Note: the PDK is modified. The flow below ran on ASAP7 with modified .lib files, in which the cells' delays, pin capacitances and power were randomly rescaled. The results are therefore not those of the original ASAP7. The other PDK files (.lef, .gds, wire RC) are unchanged.

File: src/rtl/shift_add_mult_ctrl_pkg.sv
// Shared parameter defaults and state encoding for the shift-and-add multiplier and its paired alu.
package shift_add_mult_ctrl_pkg;

  localparam int unsigned MULT_MBITS = 12;
  localparam int unsigned MULT_CBITS = 4;

  typedef enum logic [1:0] {
    S_IDLE = 2'd0,
    S_RUN  = 2'd1,
    S_DONE = 2'd2
  } state_t;

endpackage

File: src/rtl/shift_add_mult_ctrl_fsm.sv
// Control FSM for the shift-and-add multiplier: state, iteration count, busy and done.
module mult_ctrl_fsm
  import shift_add_mult_ctrl_pkg::*;
#(
  parameter int unsigned MBITS = MULT_MBITS,
  parameter int unsigned CBITS = MULT_CBITS
) (
  input  logic   clk,
  input  logic   reset,
  input  logic   start,
  output state_t state,
  output logic   busy,
  output logic   done,
  output logic   load_c,
  output logic   last_c
);

  state_t           state_nx;
  logic [CBITS-1:0] count;
  logic [CBITS-1:0] count_nx;

  always_ff @(posedge clk) begin
    if (reset) begin
      state <= S_IDLE;
      count <= '0;
      busy  <= 1'b0;
      done  <= 1'b0;
    end else begin
      state <= state_nx;
      count <= count_nx;
      busy  <= (state_nx != S_IDLE);
      done  <= (state_nx == S_DONE);
    end
  end

  // start is only honoured in IDLE, so pulses during RUN or DONE are dropped
  always_comb begin
    state_nx = state;
    count_nx = count;
    load_c   = 1'b0;
    last_c   = 1'b0;
    case (state)
      S_IDLE: begin
        if (start) begin
          load_c   = 1'b1;
          count_nx = '0;
          state_nx = S_RUN;
        end
      end
      S_RUN: begin
        count_nx = count + CBITS'(1);
        if (count == CBITS'(MBITS - 1)) begin
          last_c   = 1'b1;
          state_nx = S_DONE;
        end
      end
      S_DONE:  state_nx = S_IDLE;
      default: state_nx = S_IDLE;
    endcase
  end

endmodule

File: src/rtl/shift_add_mult_ctrl.sv
// Shift-and-add multiplier datapath driving an external alu adder.
// Define MULT_SIGNED_EN for two's-complement operands via radix-2 Booth recoding.
module shift_add_mult_ctrl
  import shift_add_mult_ctrl_pkg::*;
#(
  parameter int unsigned MBITS = MULT_MBITS,
  parameter int unsigned CBITS = MULT_CBITS,
  parameter int unsigned ABITS = MBITS + 1
) (
  input  logic                 clk,
  input  logic                 reset,
  input  logic                 start,
  input  logic [MBITS-1:0]     a_in,
  input  logic [MBITS-1:0]     b_in,
  output logic                 busy,
  output logic                 done,
  output logic [2*MBITS-1:0]   product,
  output logic [ABITS-1:0]     alu_a,
  output logic [ABITS-1:0]     alu_b,
  output logic                 alu_cin,
  input  logic [ABITS-1:0]     alu_out
);

  state_t           state;
  logic             load_c;
  logic             last_c;
  logic [ABITS-1:0] acc;
  logic [MBITS-1:0] q;
  logic [MBITS-1:0] m;
  logic [ABITS-1:0] acc_nx;
  logic [MBITS-1:0] q_nx;
`ifdef MULT_SIGNED_EN
  logic             q_m1;
`endif

  mult_ctrl_fsm #(
    .MBITS (MBITS),
    .CBITS (CBITS)
  ) u_fsm (
    .clk    (clk),
    .reset  (reset),
    .start  (start),
    .state  (state),
    .busy   (busy),
    .done   (done),
    .load_c (load_c),
    .last_c (last_c)
  );

  // addend selection; the adder is driven only while iterating
  always_comb begin
    alu_a   = '0;
    alu_b   = '0;
    alu_cin = 1'b0;
    if (state == S_RUN) begin
      alu_a = acc;
`ifdef MULT_SIGNED_EN
      case ({q[0], q_m1})
        2'b01: alu_b = {m[MBITS-1], m};
        2'b10: begin
          alu_b   = ~{m[MBITS-1], m};
          alu_cin = 1'b1;
        end
        default: alu_b = '0;
      endcase
`else
      if (q[0]) alu_b = {1'b0, m};
`endif
    end
  end

  // one-bit right shift of {sum, Q}; the sign (or zero) fills the top of A
  always_comb begin
`ifdef MULT_SIGNED_EN
    acc_nx = {alu_out[ABITS-1], alu_out[ABITS-1:1]};
`else
    acc_nx = {1'b0, alu_out[ABITS-1:1]};
`endif
    q_nx = {alu_out[0], q[MBITS-1:1]};
  end

  // product is written on the final iteration so it is valid alongside done
  always_ff @(posedge clk) begin
    if (reset) begin
      acc     <= '0;
      q       <= '0;
      m       <= '0;
      product <= '0;
`ifdef MULT_SIGNED_EN
      q_m1    <= 1'b0;
`endif
    end else if (load_c) begin
      acc     <= '0;
      q       <= b_in;
      m       <= a_in;
`ifdef MULT_SIGNED_EN
      q_m1    <= 1'b0;
`endif
    end else if (state == S_RUN) begin
      acc <= acc_nx;
      q   <= q_nx;
`ifdef MULT_SIGNED_EN
      q_m1 <= q[0];
`endif
      if (last_c) product <= {acc_nx[MBITS-1:0], q_nx};
    end
  end

endmodule
File: config.mk
export PLATFORM = asap7
export DESIGN_NAME = shift_add_mult_ctrl
export DESIGN_NICKNAME = d
export VERILOG_FILES = /design/src/rtl/shift_add_mult_ctrl_pkg.sv /design/src/rtl/shift_add_mult_ctrl_fsm.sv /design/src/rtl/shift_add_mult_ctrl.sv
export SDC_FILE = /design/constraint.sdc
export NUM_CORES = 1
export LEC_CHECK = 0
export ABC_AREA = 0
export BUFFER_PORTS_ARGS = -buffer_cell BUFx2_ASAP7_75t_R
export CAP_MARGIN = 0
export CORE_UTILIZATION = 49
export CORNER = TC
export DETAILED_ROUTE_END_ITERATION = 16
export GPL_ROUTABILITY_DRIVEN = 0
export HOLD_SLACK_MARGIN = 8.0
export PLACE_DENSITY = 0.78
export SYNTH_ARGS = -nofsm -noshare
export SYNTH_HDL_FRONTEND = slang
export SYNTH_SLANG_ARGS = --single-unit
export TC_NLDM_LIB_FILES = /design/modified/asap7sc7p5t_AO_RVT_TT_nldm_211120.lib /design/modified/asap7sc7p5t_INVBUF_RVT_TT_nldm_220122.lib /design/modified/asap7sc7p5t_OA_RVT_TT_nldm_211120.lib /design/modified/asap7sc7p5t_SIMPLE_RVT_TT_nldm_211120.lib /design/modified/asap7sc7p5t_SEQ_RVT_TT_nldm_220123.lib
File: constraint.sdc
# times in ps, capacitances in fF
create_clock -name clk -period 209 [get_ports clk]
set_input_delay 10.45 -clock clk [delete_from_list [all_inputs] [get_ports clk]]
set_output_delay 10.45 -clock clk [all_outputs]
set_load 2 [all_outputs]
File: asap7_excerpts/config.mk
# From asap7/config.mk (excerpt)
# A value set with ?= is a default, which the design's own settings replace.
export DONT_USE_CELLS          = *x1p*_ASAP7* *xp*_ASAP7*
export DONT_USE_CELLS          += SDF* ICG*
export MIN_ROUTING_LAYER       ?= M2
export MIN_CLK_ROUTING_LAYER   ?= M4
export MAX_ROUTING_LAYER       ?= M7
File: asap7_excerpts/tech.lef
# From asap7/lef/asap7_tech_1x_201209.lef (excerpt)
LAYER M2
  TYPE ROUTING ;
  DIRECTION HORIZONTAL ;
  WIDTH 0.018 ;
  PITCH 0.045 0.036 ;
END M2
LAYER M3
  TYPE ROUTING ;
  DIRECTION VERTICAL ;
  PITCH 0.036 ;
  WIDTH 0.018 ;
END M3
LAYER M4
  TYPE ROUTING ;
  DIRECTION HORIZONTAL ;
  PITCH 0.048 ;
  WIDTH 0.024 ;
END M4
LAYER M5
  TYPE ROUTING ;
  DIRECTION VERTICAL ;
  PITCH 0.048 ;
  WIDTH 0.024 ;
END M5
LAYER M6
  TYPE ROUTING ;
  DIRECTION HORIZONTAL ;
  PITCH 0.064 ;
  WIDTH 0.032 ;
END M6
LAYER M7
  TYPE ROUTING ;
  DIRECTION VERTICAL ;
  PITCH 0.064 ;
  WIDTH 0.032 ;
  TYPE ROUTING ;
  DIRECTION VERTICAL ;
END M7
# From asap7/lef/asap7sc7p5t_28_R_1x_220121a.lef (excerpt)
SITE asap7sc7p5t
  CLASS CORE ;
  SIZE 0.054 BY 0.270 ;
END asap7sc7p5t
File: asap7_excerpts/setRC.tcl
# From asap7/setRC.tcl (excerpt)
# Resistance in kohm and capacitance in fF, per um of wire. Final timing uses extracted values instead.
set_layer_rc -layer M2 -resistance 4.62311E-02 -capacitance 1.84542E-01
set_layer_rc -layer M3 -resistance 3.63251E-02 -capacitance 1.53955E-01
set_layer_rc -layer M4 -resistance 2.03083E-02 -capacitance 1.89434E-01
set_layer_rc -layer M5 -resistance 1.93005E-02 -capacitance 1.71593E-01
set_layer_rc -layer M6 -resistance 1.18619E-02 -capacitance 1.76146E-01
set_layer_rc -layer M7 -resistance 1.25311E-02 -capacitance 1.47030E-01
set_wire_rc -signal -resistance 3.23151E-02 -capacitance 1.73323E-01
set_wire_rc -clock -resistance 5.13971E-02 -capacitance 1.44549E-01
File: asap7_excerpts/modified/cells.lib
/* Modified .lib (not the original ASAP7 values) */
/* Excerpt of the modified library that the flow read. Cells: for some kinds of gate, the type with
   the most instances after synthesis (run 1). Some cells of the worst setup path after layout (run
   1) are included. Delay tables are given for some arcs of that path, cut to the rows and columns
   near its slews and loads. Where several tables fit an arc's edges, the slowest sets its delay;
   tables that set no delay on this path are left out. The other tables are samples, cut to their
   first index points. Units and nominal conditions, the same in each file, are given once. Other
   cells, attributes and tables are omitted. */
/* /design/modified/asap7sc7p5t_AO_RVT_TT_nldm_211120.lib (modified) */
library (asap7sc7p5t_AO_RVT_TT_nldm_211120) {
  delay_model : table_lookup;
  capacitive_load_unit (1,ff);
  leakage_power_unit : "1pW";
  time_unit : "1ps";
  voltage_unit : "1V";
  nom_voltage : 0.7;
  lu_table_template (delay_template_7x7_x1) {
    variable_1 : input_net_transition;
    variable_2 : total_output_net_capacitance;
  }
  cell (AOI221x1_ASAP7_75t_R) {
    area : 0.20412;
    leakage_power () {
      value : 187.645;
    }
    pin (Y) {
      direction : output;
      function : "(!A1 * !B1 * !C) + (!A1 * !B2 * !C) + (!A2 * !B1 * !C) + (!A2 * !B2 * !C)";
      timing () {
        related_pin : "A1";
        timing_sense : negative_unate;
        timing_type : combinational;
        cell_rise (delay_template_7x7_x1) {
          index_1 ("5, 10");
          index_2 ("0.72, 1.44");
          values ( \
            "14.1449, 18.387", \
            "15.4462, 19.7235" \
          );
        }
      }
    }
    pin (A1) {
      direction : input;
      capacitance : 0.617594;
      rise_capacitance : 0.605899;
      fall_capacitance : 0.617594;
    }
    pin (A2) {
      direction : input;
      capacitance : 0.584823;
      rise_capacitance : 0.578751;
      fall_capacitance : 0.584823;
    }
    pin (B1) {
      direction : input;
      capacitance : 0.617372;
      rise_capacitance : 0.608663;
      fall_capacitance : 0.617372;
    }
    pin (B2) {
      direction : input;
      capacitance : 0.588773;
      rise_capacitance : 0.58443;
      fall_capacitance : 0.588773;
    }
    pin (C) {
      direction : input;
      capacitance : 0.608478;
      rise_capacitance : 0.608478;
      fall_capacitance : 0.607963;
    }
  }
}
/* /design/modified/asap7sc7p5t_INVBUF_RVT_TT_nldm_220122.lib (modified) */
library (asap7sc7p5t_INVBUF_RVT_TT_nldm_211120) {
  lu_table_template (delay_template_7x7_x1) {
    variable_1 : input_net_transition;
    variable_2 : total_output_net_capacitance;
  }
  power_lut_template (power_template_7x7_x1) {
    variable_1 : input_transition_time;
    variable_2 : total_output_net_capacitance;
  }
  cell (BUFx2_ASAP7_75t_R) {
    area : 0.0729;
    leakage_power () {
      value : 174.625;
    }
    pin (Y) {
      direction : output;
      function : "A";
      internal_power () {
        related_pin : "A";
        rise_power (power_template_7x7_x1) {
          index_1 ("5, 10, 20");
          index_2 ("1.44, 2.88");
          values ( \
            "0.132083, 0.138399", \
            "0.129312, 0.135104", \
            "0.123546, 0.127244" \
          );
        }
      }
    }
    pin (A) {
      direction : input;
      capacitance : 0.496879;
      rise_capacitance : 0.496879;
      fall_capacitance : 0.496834;
    }
  }
  cell (BUFx6f_ASAP7_75t_R) {
    area : 0.1458;
    pin (Y) {
      direction : output;
      function : "A";
      timing () {
        related_pin : "A";
        timing_sense : positive_unate;
        timing_type : combinational;
        cell_fall (delay_template_7x7_x1) {
          index_1 ("10, 20, 40, 80");
          index_2 ("5.76, 11.52");
          values ( \
            "15.7496, 18.7258", \
            "18.5483, 21.5249", \
            "23.3858, 26.4658", \
            "30.1095, 33.318" \
          );
        }
      }
    }
    pin (A) {
      direction : input;
      capacitance : 1.11867;
      rise_capacitance : 1.11757;
      fall_capacitance : 1.11867;
    }
  }
  cell (INVx1_ASAP7_75t_R) {
    area : 0.04374;
    leakage_power () {
      value : 54.2283;
    }
    pin (Y) {
      direction : output;
      function : "!A";
      timing () {
        related_pin : "A";
        timing_sense : negative_unate;
        timing_type : combinational;
        cell_rise (delay_template_7x7_x1) {
          index_1 ("5, 10, 20");
          index_2 ("0.72, 1.44");
          values ( \
            "5.45665, 7.77459", \
            "6.87249, 9.17656", \
            "9.15863, 12.0622" \
          );
        }
      }
    }
    pin (A) {
      direction : input;
      capacitance : 0.42775;
      rise_capacitance : 0.42775;
      fall_capacitance : 0.427556;
    }
  }
}
/* /design/modified/asap7sc7p5t_OA_RVT_TT_nldm_211120.lib (modified) */
library (asap7sc7p5t_OA_RVT_TT_nldm_211120) {
  lu_table_template (delay_template_7x7_x1) {
    variable_1 : input_net_transition;
    variable_2 : total_output_net_capacitance;
  }
  power_lut_template (power_template_7x7_x1) {
    variable_1 : input_transition_time;
    variable_2 : total_output_net_capacitance;
  }
  cell (OA211x2_ASAP7_75t_R) {
    area : 0.11664;
    leakage_power () {
      value : 277.281;
    }
    pin (Y) {
      direction : output;
      function : "(A1 * B * C) + (A2 * B * C)";
      timing () {
        related_pin : "B";
        timing_sense : positive_unate;
        timing_type : combinational;
        when : "(A1 * A2 * C)";
        cell_fall (delay_template_7x7_x1) {
          index_1 ("5, 10");
          index_2 ("1.44, 2.88, 5.76");
          values ( \
            "50.1787, 55.9117, 65.1039", \
            "52.6746, 58.4557, 67.5937" \
          );
        }
      }
      internal_power () {
        related_pin : "C";
        when : "(!A1 * A2 * B)";
        rise_power (power_template_7x7_x1) {
          index_1 ("5, 10");
          index_2 ("1.44, 2.88, 5.76");
          values ( \
            "0.133189, 0.137564, 0.143154", \
            "0.131794, 0.136268, 0.142241" \
          );
        }
      }
    }
    pin (A1) {
      direction : input;
      capacitance : 0.409997;
      rise_capacitance : 0.405823;
      fall_capacitance : 0.409997;
    }
    pin (A2) {
      direction : input;
      capacitance : 0.434203;
      rise_capacitance : 0.433987;
      fall_capacitance : 0.434203;
    }
    pin (B) {
      direction : input;
      capacitance : 0.330802;
      rise_capacitance : 0.330802;
      fall_capacitance : 0.325541;
    }
    pin (C) {
      direction : input;
      capacitance : 0.339741;
      rise_capacitance : 0.339741;
      fall_capacitance : 0.332519;
    }
  }
}
/* /design/modified/asap7sc7p5t_SIMPLE_RVT_TT_nldm_211120.lib (modified) */
library (asap7sc7p5t_SIMPLE_RVT_TT_nldm_211120) {
  lu_table_template (delay_template_7x7_x1) {
    variable_1 : input_net_transition;
    variable_2 : total_output_net_capacitance;
  }
  cell (AND3x1_ASAP7_75t_R) {
    area : 0.08748;
    leakage_power () {
      value : 190.436;
    }
    pin (Y) {
      direction : output;
      function : "(A * B * C)";
      timing () {
        related_pin : "A";
        timing_sense : positive_unate;
        timing_type : combinational;
        cell_rise (delay_template_7x7_x1) {
          index_1 ("5, 10, 20");
          index_2 ("0.72, 1.44, 2.88");
          values ( \
            "17.9606, 21.0622, 26.3664", \
            "19.0232, 22.1635, 27.4069", \
            "21.3734, 24.4235, 29.7184" \
          );
        }
      }
    }
    pin (A) {
      direction : input;
      capacitance : 0.465906;
      rise_capacitance : 0.465391;
      fall_capacitance : 0.465906;
    }
    pin (B) {
      direction : input;
      capacitance : 0.436882;
      rise_capacitance : 0.436882;
      fall_capacitance : 0.42747;
    }
    pin (C) {
      direction : input;
      capacitance : 0.436309;
      rise_capacitance : 0.436309;
      fall_capacitance : 0.426029;
    }
  }
  cell (NAND2x1_ASAP7_75t_R) {
    area : 0.08748;
    leakage_power () {
      value : 136.853;
    }
    pin (Y) {
      direction : output;
      function : "(!A) + (!B)";
      timing () {
        related_pin : "A";
        timing_sense : negative_unate;
        timing_type : combinational;
        cell_rise (delay_template_7x7_x1) {
          index_1 ("5, 10, 20");
          index_2 ("0.72, 1.44");
          values ( \
            "12.7638, 16.4098", \
            "14.8738, 18.6394", \
            "19.3734, 23.068" \
          );
        }
      }
    }
    pin (A) {
      direction : input;
      capacitance : 0.950576;
      rise_capacitance : 0.950576;
      fall_capacitance : 0.915812;
    }
    pin (B) {
      direction : input;
      capacitance : 0.950718;
      rise_capacitance : 0.949289;
      fall_capacitance : 0.950718;
    }
  }
  cell (NOR2x1_ASAP7_75t_R) {
    area : 0.08748;
    leakage_power () {
      value : 119.812;
    }
    pin (Y) {
      direction : output;
      function : "(!A * !B)";
      timing () {
        related_pin : "A";
        timing_sense : negative_unate;
        timing_type : combinational;
        cell_rise (delay_template_7x7_x1) {
          index_1 ("5, 10, 20");
          index_2 ("0.72, 1.44, 2.88");
          values ( \
            "11.2054, 14.5927, 21.2658", \
            "13.0207, 16.4348, 23.1426", \
            "15.903, 19.702, 26.4458" \
          );
        }
      }
    }
    pin (A) {
      direction : input;
      capacitance : 0.871183;
      rise_capacitance : 0.838456;
      fall_capacitance : 0.871183;
    }
    pin (B) {
      direction : input;
      capacitance : 0.884947;
      rise_capacitance : 0.884947;
      fall_capacitance : 0.882798;
    }
  }
  cell (OR2x2_ASAP7_75t_R) {
    area : 0.08748;
    pin (Y) {
      direction : output;
      function : "(A) + (B)";
      timing () {
        related_pin : "A";
        timing_sense : positive_unate;
        timing_type : combinational;
        cell_fall (delay_template_7x7_x1) {
          index_1 ("5, 10, 20");
          index_2 ("1.44, 2.88");
          values ( \
            "20.0309, 22.9839", \
            "21.2132, 24.1574", \
            "23.4517, 26.3977" \
          );
        }
      }
    }
    pin (A) {
      direction : input;
      capacitance : 0.435777;
      rise_capacitance : 0.426094;
      fall_capacitance : 0.435777;
    }
    pin (B) {
      direction : input;
      capacitance : 0.447857;
      rise_capacitance : 0.447857;
      fall_capacitance : 0.446821;
    }
  }
  cell (OR3x1_ASAP7_75t_R) {
    area : 0.08748;
    leakage_power () {
      value : 121.507;
    }
    pin (Y) {
      direction : output;
      function : "(A) + (B) + (C)";
      timing () {
        related_pin : "C";
        timing_sense : positive_unate;
        timing_type : combinational;
        cell_fall (delay_template_7x7_x1) {
          index_1 ("5, 10, 20");
          index_2 ("0.72, 1.44");
          values ( \
            "24.0461, 27.1207", \
            "25.0036, 28.0969", \
            "26.7997, 29.8887" \
          );
        }
      }
    }
    pin (A) {
      direction : input;
      capacitance : 0.508698;
      rise_capacitance : 0.508698;
      fall_capacitance : 0.506894;
    }
    pin (B) {
      direction : input;
      capacitance : 0.475633;
      rise_capacitance : 0.465899;
      fall_capacitance : 0.475633;
    }
    pin (C) {
      direction : input;
      capacitance : 0.475879;
      rise_capacitance : 0.465237;
      fall_capacitance : 0.475879;
    }
  }
  cell (OR3x2_ASAP7_75t_R) {
    area : 0.10206;
    pin (Y) {
      direction : output;
      function : "(A) + (B) + (C)";
      timing () {
        related_pin : "C";
        timing_sense : positive_unate;
        timing_type : combinational;
        cell_fall (delay_template_7x7_x1) {
          index_1 ("10, 20");
          index_2 ("1.44, 2.88, 5.76");
          values ( \
            "31.1116, 34.6773, 40.3497", \
            "32.8449, 36.4199, 42.121" \
          );
        }
      }
    }
    pin (A) {
      direction : input;
      capacitance : 0.508656;
      rise_capacitance : 0.508656;
      fall_capacitance : 0.508017;
    }
    pin (B) {
      direction : input;
      capacitance : 0.473956;
      rise_capacitance : 0.464177;
      fall_capacitance : 0.473956;
    }
    pin (C) {
      direction : input;
      capacitance : 0.499204;
      rise_capacitance : 0.48925;
      fall_capacitance : 0.499204;
    }
  }
  cell (TIELOx1_ASAP7_75t_R) {
    area : 0.04374;
    leakage_power () {
      value : 1.97015;
    }
    pin (L) {
      direction : output;
      function : "0";
    }
  }
}
/* /design/modified/asap7sc7p5t_SEQ_RVT_TT_nldm_220123.lib (modified) */
library (asap7sc7p5t_SEQ_RVT_TT_nldm_220123) {
  lu_table_template (delay_template_7x7) {
    variable_1 : input_net_transition;
    variable_2 : total_output_net_capacitance;
  }
  power_lut_template (passive_power_template_7x1) {
    variable_1 : input_transition_time;
  }
  cell (DFFHQNx1_ASAP7_75t_R) {
    area : 0.2916;
    leakage_power () {
      value : 250.413;
    }
    pin (QN) {
      direction : output;
      function : "IQN";
      timing () {
        related_pin : "CLK";
        timing_sense : non_unate;
        timing_type : rising_edge;
        cell_fall (delay_template_7x7) {
          index_1 ("10, 20, 40");
          index_2 ("0.72, 1.44");
          values ( \
            "37.2369, 41.3695", \
            "39.8213, 43.9551", \
            "44.275, 48.4024" \
          );
        }
      }
    }
    pin (CLK) {
      direction : input;
      capacitance : 0.308578;
      rise_capacitance : 0.308404;
      fall_capacitance : 0.308578;
      internal_power () {
        when : "(!D * !QN)";
        fall_power (passive_power_template_7x1) {
          index_1 ("5, 10");
          values ( \
            "0.464808, 0.462028" \
          );
        }
      }
    }
    pin (D) {
      direction : input;
      capacitance : 0.363234;
      rise_capacitance : 0.363234;
      fall_capacitance : 0.361209;
    }
    ff (IQN,IQNN) {
      clocked_on : "CLK";
      next_state : "!D";
    }
  }
}
Results with the modified .lib:
# The excerpt's cells in the synthesized netlist (run 1)
synth_cell_usage:
  columns: ["cell", "count", "area_um2"]
  rows:
  - ["DFFHQNx1", 67, 19.537]
  - ["BUFx2", 56, 4.082]
  - ["OA211x2", 50, 5.832]
  - ["INVx1", 42, 1.837]
  - ["OR3x1", 40, 3.499]
  - ["NOR2x1", 27, 2.362]
  - ["NAND2x1", 26, 2.274]
  - ["AOI221x1", 11, 2.245]
  - ["BUFx6f", 3, 0.437]
  - ["AND3x1", 3, 0.262]
  - ["OR2x2", 1, 0.087]
  - ["TIELOx1", 1, 0.044]
  - ["types not in the excerpt (11)", 48, 4.724]
  - ["all cells", 375, 47.225]

# Slew, load and delay along the final worst setup path (run 1)
# Extracted parasitics: loads include the wires, and delays are computed at the effective capacitance, not at the whole load.
layout_path_start:
  path_type: "flip-flop to flip-flop"
  launch_clk_at_ps: 43.7
layout_arcs:
  columns: ["cell", "pins", "edge_in_out", "input_wire_delay_ps", "input_slew_ps", "fanout", "output_load_fF", "arc_delay_ps"]
  rows:
  - ["DFFHQNx1", "CLK->QN", "rise->fall", 0.0, 20.2, 2, 1.12, 42.1]
  - ["OR2x2", "A->Y", "fall->fall", 0.1, 17.4, 3, 2.25, 24.4]
  - ["OR3x2", "C->Y", "fall->fall", 0.2, 12.2, 4, 5.18, 39.4]
  - ["BUFx6f", "A->Y", "fall->fall", 0.3, 24.5, 9, 6.50, 19.6]
  - ["OR3x1", "C->Y", "fall->fall", 1.1, 10.9, 1, 0.55, 24.4]
  - ["OA211x2", "B->Y", "fall->fall", 0.0, 9.1, 1, 0.65, 49.0]
layout_path_end:
  t_arrival_ps: 244.5
  required_time_ps: 247.9
  path_slack_ps: 3.4

Results with the modified .lib:
==> results.md, run 1 <==
* Status: completed
* H-tree depth at 3
* Seq. cell area at 19.5 sq um
* Slew @ Worst Pin at 50.2 ps
* PD cells at 10400 nW/um^2
* VDD IR max at 0.00281 V
* Ant. Diodes at 0
* RSZ-0062 raised after global routing: true
* Synth-to-Final Area Change at 19.4%
* Hold Path Class: in2reg
* Critical path required time at 248 ps
* Core area at 95.0 sq um
* Sequential fraction of the synthesis area at 0.414
* Setup ws final at 3.38 ps
* Reg clk slew, reported paths at between 20 and 25 ps
* Via count at between 3000 and 4000
* Hold Vio Cnt, Final at 0
* Seq cells post-synth at between 60 and 70
* CP Class: reg2reg
* Reg-to-Reg End: product[4]
* Final Cycle Share at 0.984
* Num Clock Sinks at 67
* Area contributors post-synth: DFFHQNx1 41%, OA211x2 12%, BUFx2 8.6%
* Final Skew at around 4.3 ps
* Worst hold start: b_in[1]
* Pleak at ~69 nW
* Crit path launch type: register
* Vias/cell at 6.39
* GR Overflow Total at 0
* Ys Warns at 1
* ANT nets after route at 0
* CTS max path bufs at 2
* Cells on worst reg2reg path at 5
* Tot GR Track Use at 0.0791
* Library cells used by synthesis at 23
* Final nets at 499
* Die Span X at 11.8 um
* Fillers at 500
* RR Startpoint: u_fsm.count[0]
* Relative slew slack at 0.843
* IO Pins at slightly above 90
* Post-Layout Cell Count at ~540
* Die area at roughly 140 sq um
* CP max FO at 9
* Register-to-register path setup slack at between 3 and 4 ps
* # DRC at 0
* Pre-CTS setup slack at between 7 and 8 ps
* First-pass GRT wire length at 1420 um
* CTS tree: done
* DR pass1 iterations at 3
* Placed cells at 479
* Multi-input gate area at just under 20 sq um
* Final WL at around 900 um
* FMAX at 4860 MHz
* Post-Syn Area at approximately 47 sq um
* Setup-failing EPs final at 0
* # rows at 36
* Worst skew pair latency at around 45 ps
* Cell count after synthesis at around 380
* Syn avg cell area at 0.126 sq um
* Hold Path Sink: q[1]
* Arr. time, crit path at 245 ps
* Tmin final at 206 ps
* Largest area contributor in the netlist: DFFHQNx1
* DP HPWL at 645 um
* Setup tns final at 0 ps
* Port Buffers at 89
* Vias in the first global route at 3110
* Initial Util at 0.497
* Routed len/inst at 1.72 um
* Hold path cells at 4
* Slew Viols, Final at 0
* Cts bufs inserted at 9
* Fraction of layout cells with a size suffix above 1 at 0.498
* Initial DRC count at 55
* CTS Root Cell: BUFx2
* Worst setup EP type: register
* Die H at 11.8 um
* Max Cap Violations at 0
* Pin count of the biggest net entering global routing at 26
* Yosys top cell area share at 0.414
-- area by class of cell --
class	count	area share
Timing Repair Buffer	152	0.215
Tie cell	3	0.00233
Multi-Input combinational cell	182	0.342
Inverter	44	0.0349
Clock buffer	9	0.0116
Tap cell	72	0.0372
Clock inverter	7	0.00957
Sequential cell	67	0.347
-- routing by layer --
layer,GRT usage,wire [um]
M6,0,0
M3,0.148,421
M5,0.0304,42
M2,0.178,357
M7,0,0
M4,0.0343,101
-- worst max-delay path, stage by stage (launching register included) --
cell and delay, ps:
DFFHQNx1 42, OR2x2 24, OR3x2 39, BUFx6f 20, OR3x1 24, OA211x2 49
-- stage by stage --
step | instance area (sq um) | util | total power, mW | hold WS [ps]
after floorplan | 47.3 | - | 0.414 | 9.23
after global placement | 51.6 | 0.543 | 0.429 | 41.5
after detailed placement | 51.6 | 0.543 | 0.430 | 43.3
after CTS | 54.9 | 0.578 | 0.582 | 8.03
after global routing | 56.4 | 0.593 | 0.605 | 8.60
final | 56.4 | 0.593 | 0.585 | 10.3
-- timing repair --
action | in CTS | in global routing
setup buffers | 4 | 7
setup endpoints to repair | 14 | 34
hold endpoints to repair | 29 | 8
pin swaps | 2 | 3
gates resized for setup | 10 | 11
gates cloned | 1 | 1
hold buffers | 21 | 8
-- registers in the layout (all words and copies together) (netlist names) --
register and cells:
m 12, q 12, u_fsm.count 4, u_fsm.done 1, product 24, acc 12, u_fsm.state 1, u_fsm.busy 1
-- worst max path at each step --
stage,startpoint,to,depth (start not counted)
floorplan,u_fsm.count[0],product[20],7
global placement,u_fsm.count[0],product[13],5
detailed placement,u_fsm.count[1],product[8],5
CTS,u_fsm.state[0],alu_a[10],5
global route,u_fsm.state[0],alu_b[9],5
finish,u_fsm.count[0],product[4],5
-- Yosys cell counts --
cell type and count:
NAND2x1 26, DFFHQNx1 67, INVx1 42, OAI21x1 12, OR4x2 1, AND3x1 3, OR3x1 40, NOR2x1 27
NAND2x2 1, OR4x1 1, AOI221x1 11, BUFx2 56, BUFx6f 3, AO21x1 2, AND2x2 2, OA21x2 4
BUFx3 22, OA211x2 50, INVx2 1, TIELOx1 1, INVx3 1, NOR2x2 1, OR2x2 1
-- where the power goes --
| group | leakage [nW] | internal (mW) | total, mW | switching (mW) |
|---|---|---|---|---|
| clock | 1.41 | 0.0451 | 0.153 | 0.108 |
| combinational | 51.1 | 0.0449 | 0.0977 | 0.0528 |
| sequential | 16.3 | 0.323 | 0.334 | 0.0114 |
| total | 68.8 | 0.413 | 0.585 | 0.172 |
-- cell usage in the layout, fill, tap and decap left out, drive strengths merged --
master	synthesis	layout
INV	44	51
OR2	1	1
AND2	2	2
AND3	3	3
DFFHQN	67	67
BUF	81	161
AO21	2	2
NAND2	27	27
NOR2	28	28
OR3	40	40
OAI21	12	12
OR4	2	2
OA211	50	50
AOI221	11	11
TIELO	1	3
OA21	4	4
-- kinds of logic (layout without fill, tap and decap cells) --
logic type,count (synthesis),after routing,synth area share
simple gates,103,103,0.194
buf+inv,125,212,0.178
flops,67,67,0.414
compound gates,79,79,0.213
other cells,1,3,0.000926
Power figures use the tool's default switching activity.
==> run 2, diff against run 1 <==
Settings changed: CORE_UTILIZATION 49 to 54, PLACE_DENSITY 0.78 to 0.81.
Clock period 209 ps to 200 ps, I/O delays scaled along.
Results with the modified .lib:
==> results.md, run 2 (synthesized netlist as in run 1, its figures left out) <==
* GR Overflow Total at 0 (unchanged)
* Setup tns final at -218 ps (-218 ps)
* Arr. time, crit path at 205 ps (-40 ps)
* Commonest non-fill, non-tap cells in the layout: 114 x BUFx2, 67 x DFFHQNx1, 50 x OA211x2
* Critical path required time at 190 ps (-58 ps)
* Final Cycle Share at 1.07
* Combinational share of power at 0.184 (+0.017)
* Number of flip-flops in the largest register at 24 (unchanged)
* CTS tree: done
* Top reg by flops: product
* Sw power at 0.184 mW (+7.2%)
* Clk network pwr share at 0.275 (+0.014)
* Status: complete, but fails checks
* DR pass1 iterations at 3 (unchanged)
* Setup-failing EPs final at 38 (+38)
* Slew @ Worst Pin at 38.6 ps (-11.7 ps)
* Num Clock Sinks at 67 (unchanged)
* RR Startpoint: u_fsm.done
* Worst stage delay on the critical path at 55 ps (+6 ps)
* Critical Path, Cell by Cell: INVx2, BUFx3, OR3x1, BUFx6f, NOR2x1, BUFx2
* PD cells at 10800 nW/um^2 (+4.0%)
* GR Util M4 at 0.0363 (+0.00199)
* CTS Root Cell: BUFx2
* Worst setup EP type: output port
* Die area at 129 sq um (-7.7%)
* Cells on worst reg2reg path at 6 (+1)
* Critical Path Slowest Stage Cell: DFFHQNx1
* Hold Vio Cnt, Final at 0 (unchanged)
* Setup ws final at -14.6 ps (-17.9 ps)
* Power Internal at 0.467 mW (+13%)
* PnR Total Power at 0.651 mW (+11%)
* Vias/cell at 6.47 (+1.3%)
* CP Class: reg2out
* First-pass GRT wire length at 1530 um (+7.9%)
* CP Depth at 6 (+1)
* FMAX at 4660 MHz
* VDD IR max at 0.00356 V (+27%)
* Fraction of layout cells with a size suffix above 1 at 0.549 (+0.0510)
* Sw Share at 0.283 (-0.0107)
* Core area at 85.3 sq um (-10%)
* Final nets at 516 (+3.4%)
* CTS max path bufs at 2 (unchanged)
* # rows at 34 (-5.6%)
* Failing checks: setup timing
* Cts bufs inserted at 9 (unchanged)
* Initial DRC count at 141 (+160%)
* Reg-to-Reg End: product[14]
* Slew Viols, Final at 0 (unchanged)
* ANT nets after route at 0 (unchanged)
* M3 Track Usage GR at 0.178 (+0.0299)
* Multi-input gate area at 20.1 sq um (+4.4%)
* Crit. Startpoint: u_fsm.done
* # DRC at 0 (unchanged)
* Via count at 3551 (+3.7%)
* DP HPWL at 646 um (+0.12%)
* Pleak at 77.9 nW (+13%)
* Delay-heaviest family, CP: buffers and inverters
* CP endpoint: alu_b[0]
* Synth-to-Final Area Change at 27.7%
* Initial Util at 0.554 (+0.0568)
* RSZ-0062 raised after global routing: true
* Relative slew slack at 0.880 (+0.0365)
* Tot GR Track Use at 0.0938 (+0.0148)
* Seq. cell area at 19.5 sq um (unchanged)
* Max Cap Violations at 0 (unchanged)
* M2 usage at 0.208 (+0.0306)
* H-tree depth at 3 (unchanged)
* Crit path launch type: register
* Most common library cell in the layout ignoring fill and taps: BUFx2
* Sequential share of power at 0.540 (-0.032)
* Fillers at 396 (-21%)
* Routed len/inst at 1.79 um (+4.1%)
* Final Skew at 3.02 ps (-1.24 ps)
* Vias in the first global route at 3359 (+8.0%)
* Die H at 11.4 um (-3.9%)
* Final WL at 984 um (+6.6%)
* Reg clk slew, reported paths at 20 ps (about the same)
* Register-to-register path setup slack at -3 ps (-6 ps)
* IO Pins at 93 (unchanged)
* CP max FO at 12 (+3)
* Most Used Layer, Global Route: M2
* WP buf/inv at 4 (+3)
* Ant. Diodes at 0 (unchanged)
* Pin count of the biggest net entering global routing at 24 (-7.7%)
* Worst skew pair latency at 45 ps (about the same)
* Die Span X at 11.4 um (-3.9%)
* Port Buffers at 89 (unchanged)
* Hold Path Class: in2reg
* Tmin final at around 210 ps
## run 2: power groups by stage
stage | registers (mW) | logic, mW | clock network, mW
2_1_floorplan | 0.360 | 0.0741 | 0
3_3_place_gp | 0.362 | 0.0892 | 0
6_report | 0.352 | 0.120 | 0.179
3_5_place_dp | 0.362 | 0.0900 | 0
5_1_grt | 0.352 | 0.127 | 0.193
4_1_cts | 0.351 | 0.112 | 0.181
## run 2: worst min-delay path: cells and delay by family
kind | cells | cell delay [ps]
buffers and inverters | 1 | 10
and+or+nand+nor | 1 | 12
AOI/OAI and AO/OA | 2 | 20
## run 2: per-layer routing
metal  up-vias  routed length, um
M7           -                  0
M6           0                  0
M5           0                 50
M4          61                112
M3         244                466
M2        1847                355
M1        1399                  -
## run 2: worst min-delay path by stage
stage                         to  slack [ps]  startpoint  depth (start not counted)
final                       q[0]           8     b_in[0]                          4
after global routing        q[7]           8     b_in[7]                          4
after CTS                 acc[1]           8  alu_out[2]                          2
after detailed placement    q[9]          42       reset                          2
after global placement      q[4]          41       reset                          2
after floorplan             q[3]           9       reset                          1
## run 2: cell type report
class                           instances  area share
Multi-Input combinational cell        182       0.334
Clock inverter                          3     0.00363
Timing Repair Buffer                  169       0.252
Clock buffer                           13      0.0186
Sequential cell                        67       0.324
Tap cell                               68      0.0329
Inverter                               44      0.0326
Tie cell                                3     0.00218
## run 2: per-stage QoR
stage               worst slack [ps]  instances  area [sq um]   util  hold slack, ps
finish                         -14.6        549          60.3  0.707            8.43
global route                   -23.5        549          60.3  0.707            8.50
CTS                            -16.2        533          58.7  0.688            8.14
detailed placement            0.0965        483          52.4  0.614            42.3
global placement                2.76        483          52.4  0.614            41.2
floorplan                      -13.2        377          47.5      -            8.78
## run 2: timing repair
action / CTS / global route
hold endpoints to repair: 26 / 13
gates resized for setup: 56 / 12
cloned: 3 / 2
pin swaps: 15 / 14
setup buffers: 14 / 1
endpoints found under the setup margin: 48 / 68
hold buffers: 18 / 13
==> run 3, diff against run 2 <==
Settings changed: ABC_AREA 0 to 1, CORE_UTILIZATION 54 to 55, PLACE_DENSITY 0.81 to 0.82.
Results with the modified .lib:
==> results.md, run 3 <==
* Reg clk slew, reported paths at 23 ps (+2 ps)
* Most frequent cell after synthesis: INVx1
* First-pass GRT wire length at 1720 um (+12%)
* H-tree depth at 3 (unchanged)
* Number of flip-flops in the largest register at 24 (unchanged)
* Register-to-register path setup slack at 12 ps (+15 ps)
* Final nets at 618 (+20%)
* PD cells at 9730 nW/um^2 (-9.8%)
* FMAX at 5240 MHz (+12%)
* Sequential fraction of the synthesis area at 0.364 (-0.0493)
* Fillers at 477 (+20%)
* Routed len/inst at 1.63 um (-9.1%)
* Pleak at 79.5 nW (+2.1%)
* Critical path required time at 190 ps (about the same)
* Primary FF master, synth: DFFHQNx1
* Async SR Flop Fraction at 0 (unchanged)
* Commonest non-fill, non-tap cells in the layout: 169 x BUFx2, 104 x INVx1, 67 x DFFHQNx1
* Tot GR Track Use at 0.0949 (+0.00105)
* DR pass1 iterations at 4 (+1)
* Die area at 141 sq um (+9.4%)
* Hold Path Class: in2reg
* Final Cycle Share at 0.954 (-0.119)
* IO Pins at 93 (unchanged)
* Via count at 3932 (+11%)
* Worst setup EP type: output port
* Library cells used by synthesis at 22 (-4.3%)
* Die H at 11.9 um (+4.6%)
* Fraction of layout cells with a size suffix above 1 at 0.405 (-0.144)
* Hold path cells at 5 (+1)
* # DRC at 0 (unchanged)
* Final non-filler cell area at 67.6 sq um (+12%)
* # rows at 36 (+5.9%)
* ANT nets after route at 0 (unchanged)
* Ys Warns at 1 (unchanged)
* Slew @ Worst Pin at 81.5 ps (+42.9 ps)
* RSZ-0062 raised after global routing: false
* Top reg by flops: product
* DP HPWL at 716 um (+11%)
* Port Buffers at 89 (unchanged)
* Max Cap Violations at 0 (unchanged)
* CTS max path bufs at 2 (unchanged)
* Reg-to-Reg End: m[1]
* Final Skew at 4.15 ps (+1.13 ps)
* Relative slew slack at 0.745 (-0.134)
* Tmin final at 191 ps (-23.8 ps)
* Setup-failing EPs final at 0 (-100%)
* Hold Vio Cnt, Final at 0 (unchanged)
* Die Span X at 11.9 um (+4.6%)
* GR Overflow Total at 0 (unchanged)
* Yosys top cell area share at 0.364 (-0.0493)
* VDD IR max at 0.00360 V (+1.3%)
* Largest area contributor in the netlist: DFFHQNx1
* Slew Viols, Final at 0 (unchanged)
* Cells on worst reg2reg path at 7 (+1)
* Initial DRC count at 110 (-22%)
* CTS tree: done
* Most common library cell in the layout ignoring fill and taps: BUFx2
* Cts bufs inserted at 9 (unchanged)
* Num Clock Sinks at 67 (unchanged)
* Crit. Startpoint: u_fsm.state[0]
* Worst hold start: a_in[5]
* Hold Path Sink: m[5]
* Final WL at 1070 um (+8.4%)
* Initial Util at 0.561 (+0.00734)
* Worst skew pair latency at 45 ps (about the same)
* CP max FO at 30 (+18)
* Placed Area at 60.8 sq um (+16%)
* Syn avg cell area at 0.126 sq um (about the same)
* Pin count of the biggest net entering global routing at 36 (+50%)
* Setup tns final at 0 ps (+218 ps)
* CTS Root Cell: BUFx2
* Post-Syn Area at 53.6 sq um (+14%)
* Vias/cell at 6.00 (-7.2%)
* Ant. Diodes at 0 (unchanged)
* Vias in the first global route at 3832 (+14%)
* Top post-synthesis cells by count: 104 x INVx1, 67 x DFFHQNx1, 52 x AOI21x1
* Synth-to-Final Area Change at 26.1%
* Crit path launch type: register
* Area contributors post-synth: DFFHQNx1 36%, AOI21x1 11%, AO31x2 10%
* Cell count after synthesis at 426 (+14%)
* Status: completed
* Core area at 95.5 sq um (+12%)
* Arr. time, crit path at 181 ps (-24 ps)
* Seq cells post-synth at 67 (unchanged)
* RR Startpoint: u_fsm.state[0]
* CP Class: reg2out
[run 3: cell count changes in the layout (fill, tap and decap cells not counted), sizes merged, moves of 12 or more]
cell	delta
INV	+63
AOI21	+52
AND4	+12
OAI21	-12
OA211	-50
AO31	+24
NAND2	-13
AOI211	+15
AND3	+24
AOI22	+12
OR3	-39
[run 3: area by class of cell]
cell class | instances | area [sq um] | area share
multi-input combinational | 214 | 26.3 | 0.389
sequential | 67 | 19.5 | 0.289
timing repair buffer | 174 | 13.2 | 0.195
inverter | 109 | 4.90 | 0.0725
tap | 72 | 2.10 | 0.0311
clock buffer | 15 | 1.36 | 0.0201
tie | 3 | 0.131 | 0.00194
clock inverter | 1 | 0.0875 | 0.00129
[run 3: worst max path at each step]
| stage | cells past startpoint | slack [ps] | end |
|---|---|---|---|
| after floorplan | 7 | 36 | q[6] |
| after global placement | 5 | 30 | product[8] |
| after detailed placement | 5 | 27 | product[11] |
| after CTS | 5 | 0.9 | alu_a[0] |
| after global routing | 5 | 1 | alu_b[4] |
| final | 5 | 9 | alu_b[4] |
[run 3: per-stage QoR]
step	power [mW]	hold WS, ps	std cells	worst slack, ps	util
2_1_floorplan	0.440	18.2	428	36.2	-
3_3_place_gp	0.458	32.7	568	30.1	0.636
4_1_cts	0.653	8.04	652	0.944	0.703
5_1_grt	0.679	8.34	655	1.04	0.707
3_5_place_dp	0.460	33.5	568	27.2	0.636
6_report	0.657	8.23	655	9.25	0.707
[run 3: kinds of logic after synthesis]
kind of cell,Yosys count,synth area share
simple gates,96,0.162
other cells,1,0.000816
buf+inv,144,0.145
flops,67,0.364
compound gates,118,0.327
[run 3: report_power, final]
part	internal, mW	switching (mW)
Combinational	0.0503	0.0696
Clock	0.0803	0.108
Sequential	0.337	0.0122
[run 3: worst max-delay path, stage by stage, from the launching register on]
cell      delay [ps]
DFFHQNx1          45
INVx2              9
AND2x4            19
BUFx12f           17
AND3x1            24
BUFx2             17
[run 3: repair_timing]
action / 4_1_cts / 5_1_grt
pin swaps: 0 / 0
endpoints found under the setup margin: 24 / 24
setup buffers: 1 / 0
hold buffers: 68 / 3
endpoints found under the hold margin: 49 / 3
resized for setup: 4 / 3
[run 3: routing by layer]
metal	up-vias	wire (um)	part of all wire	track usage
M1	1658	-	-	-
M2	1986	395	0.37	0.218
M3	217	498	0.47	0.179
M4	71	103	0.097	0.0276
M5	0	69	0.065	0.0422
M6	0	0	0	0
M7	-	0	0	0
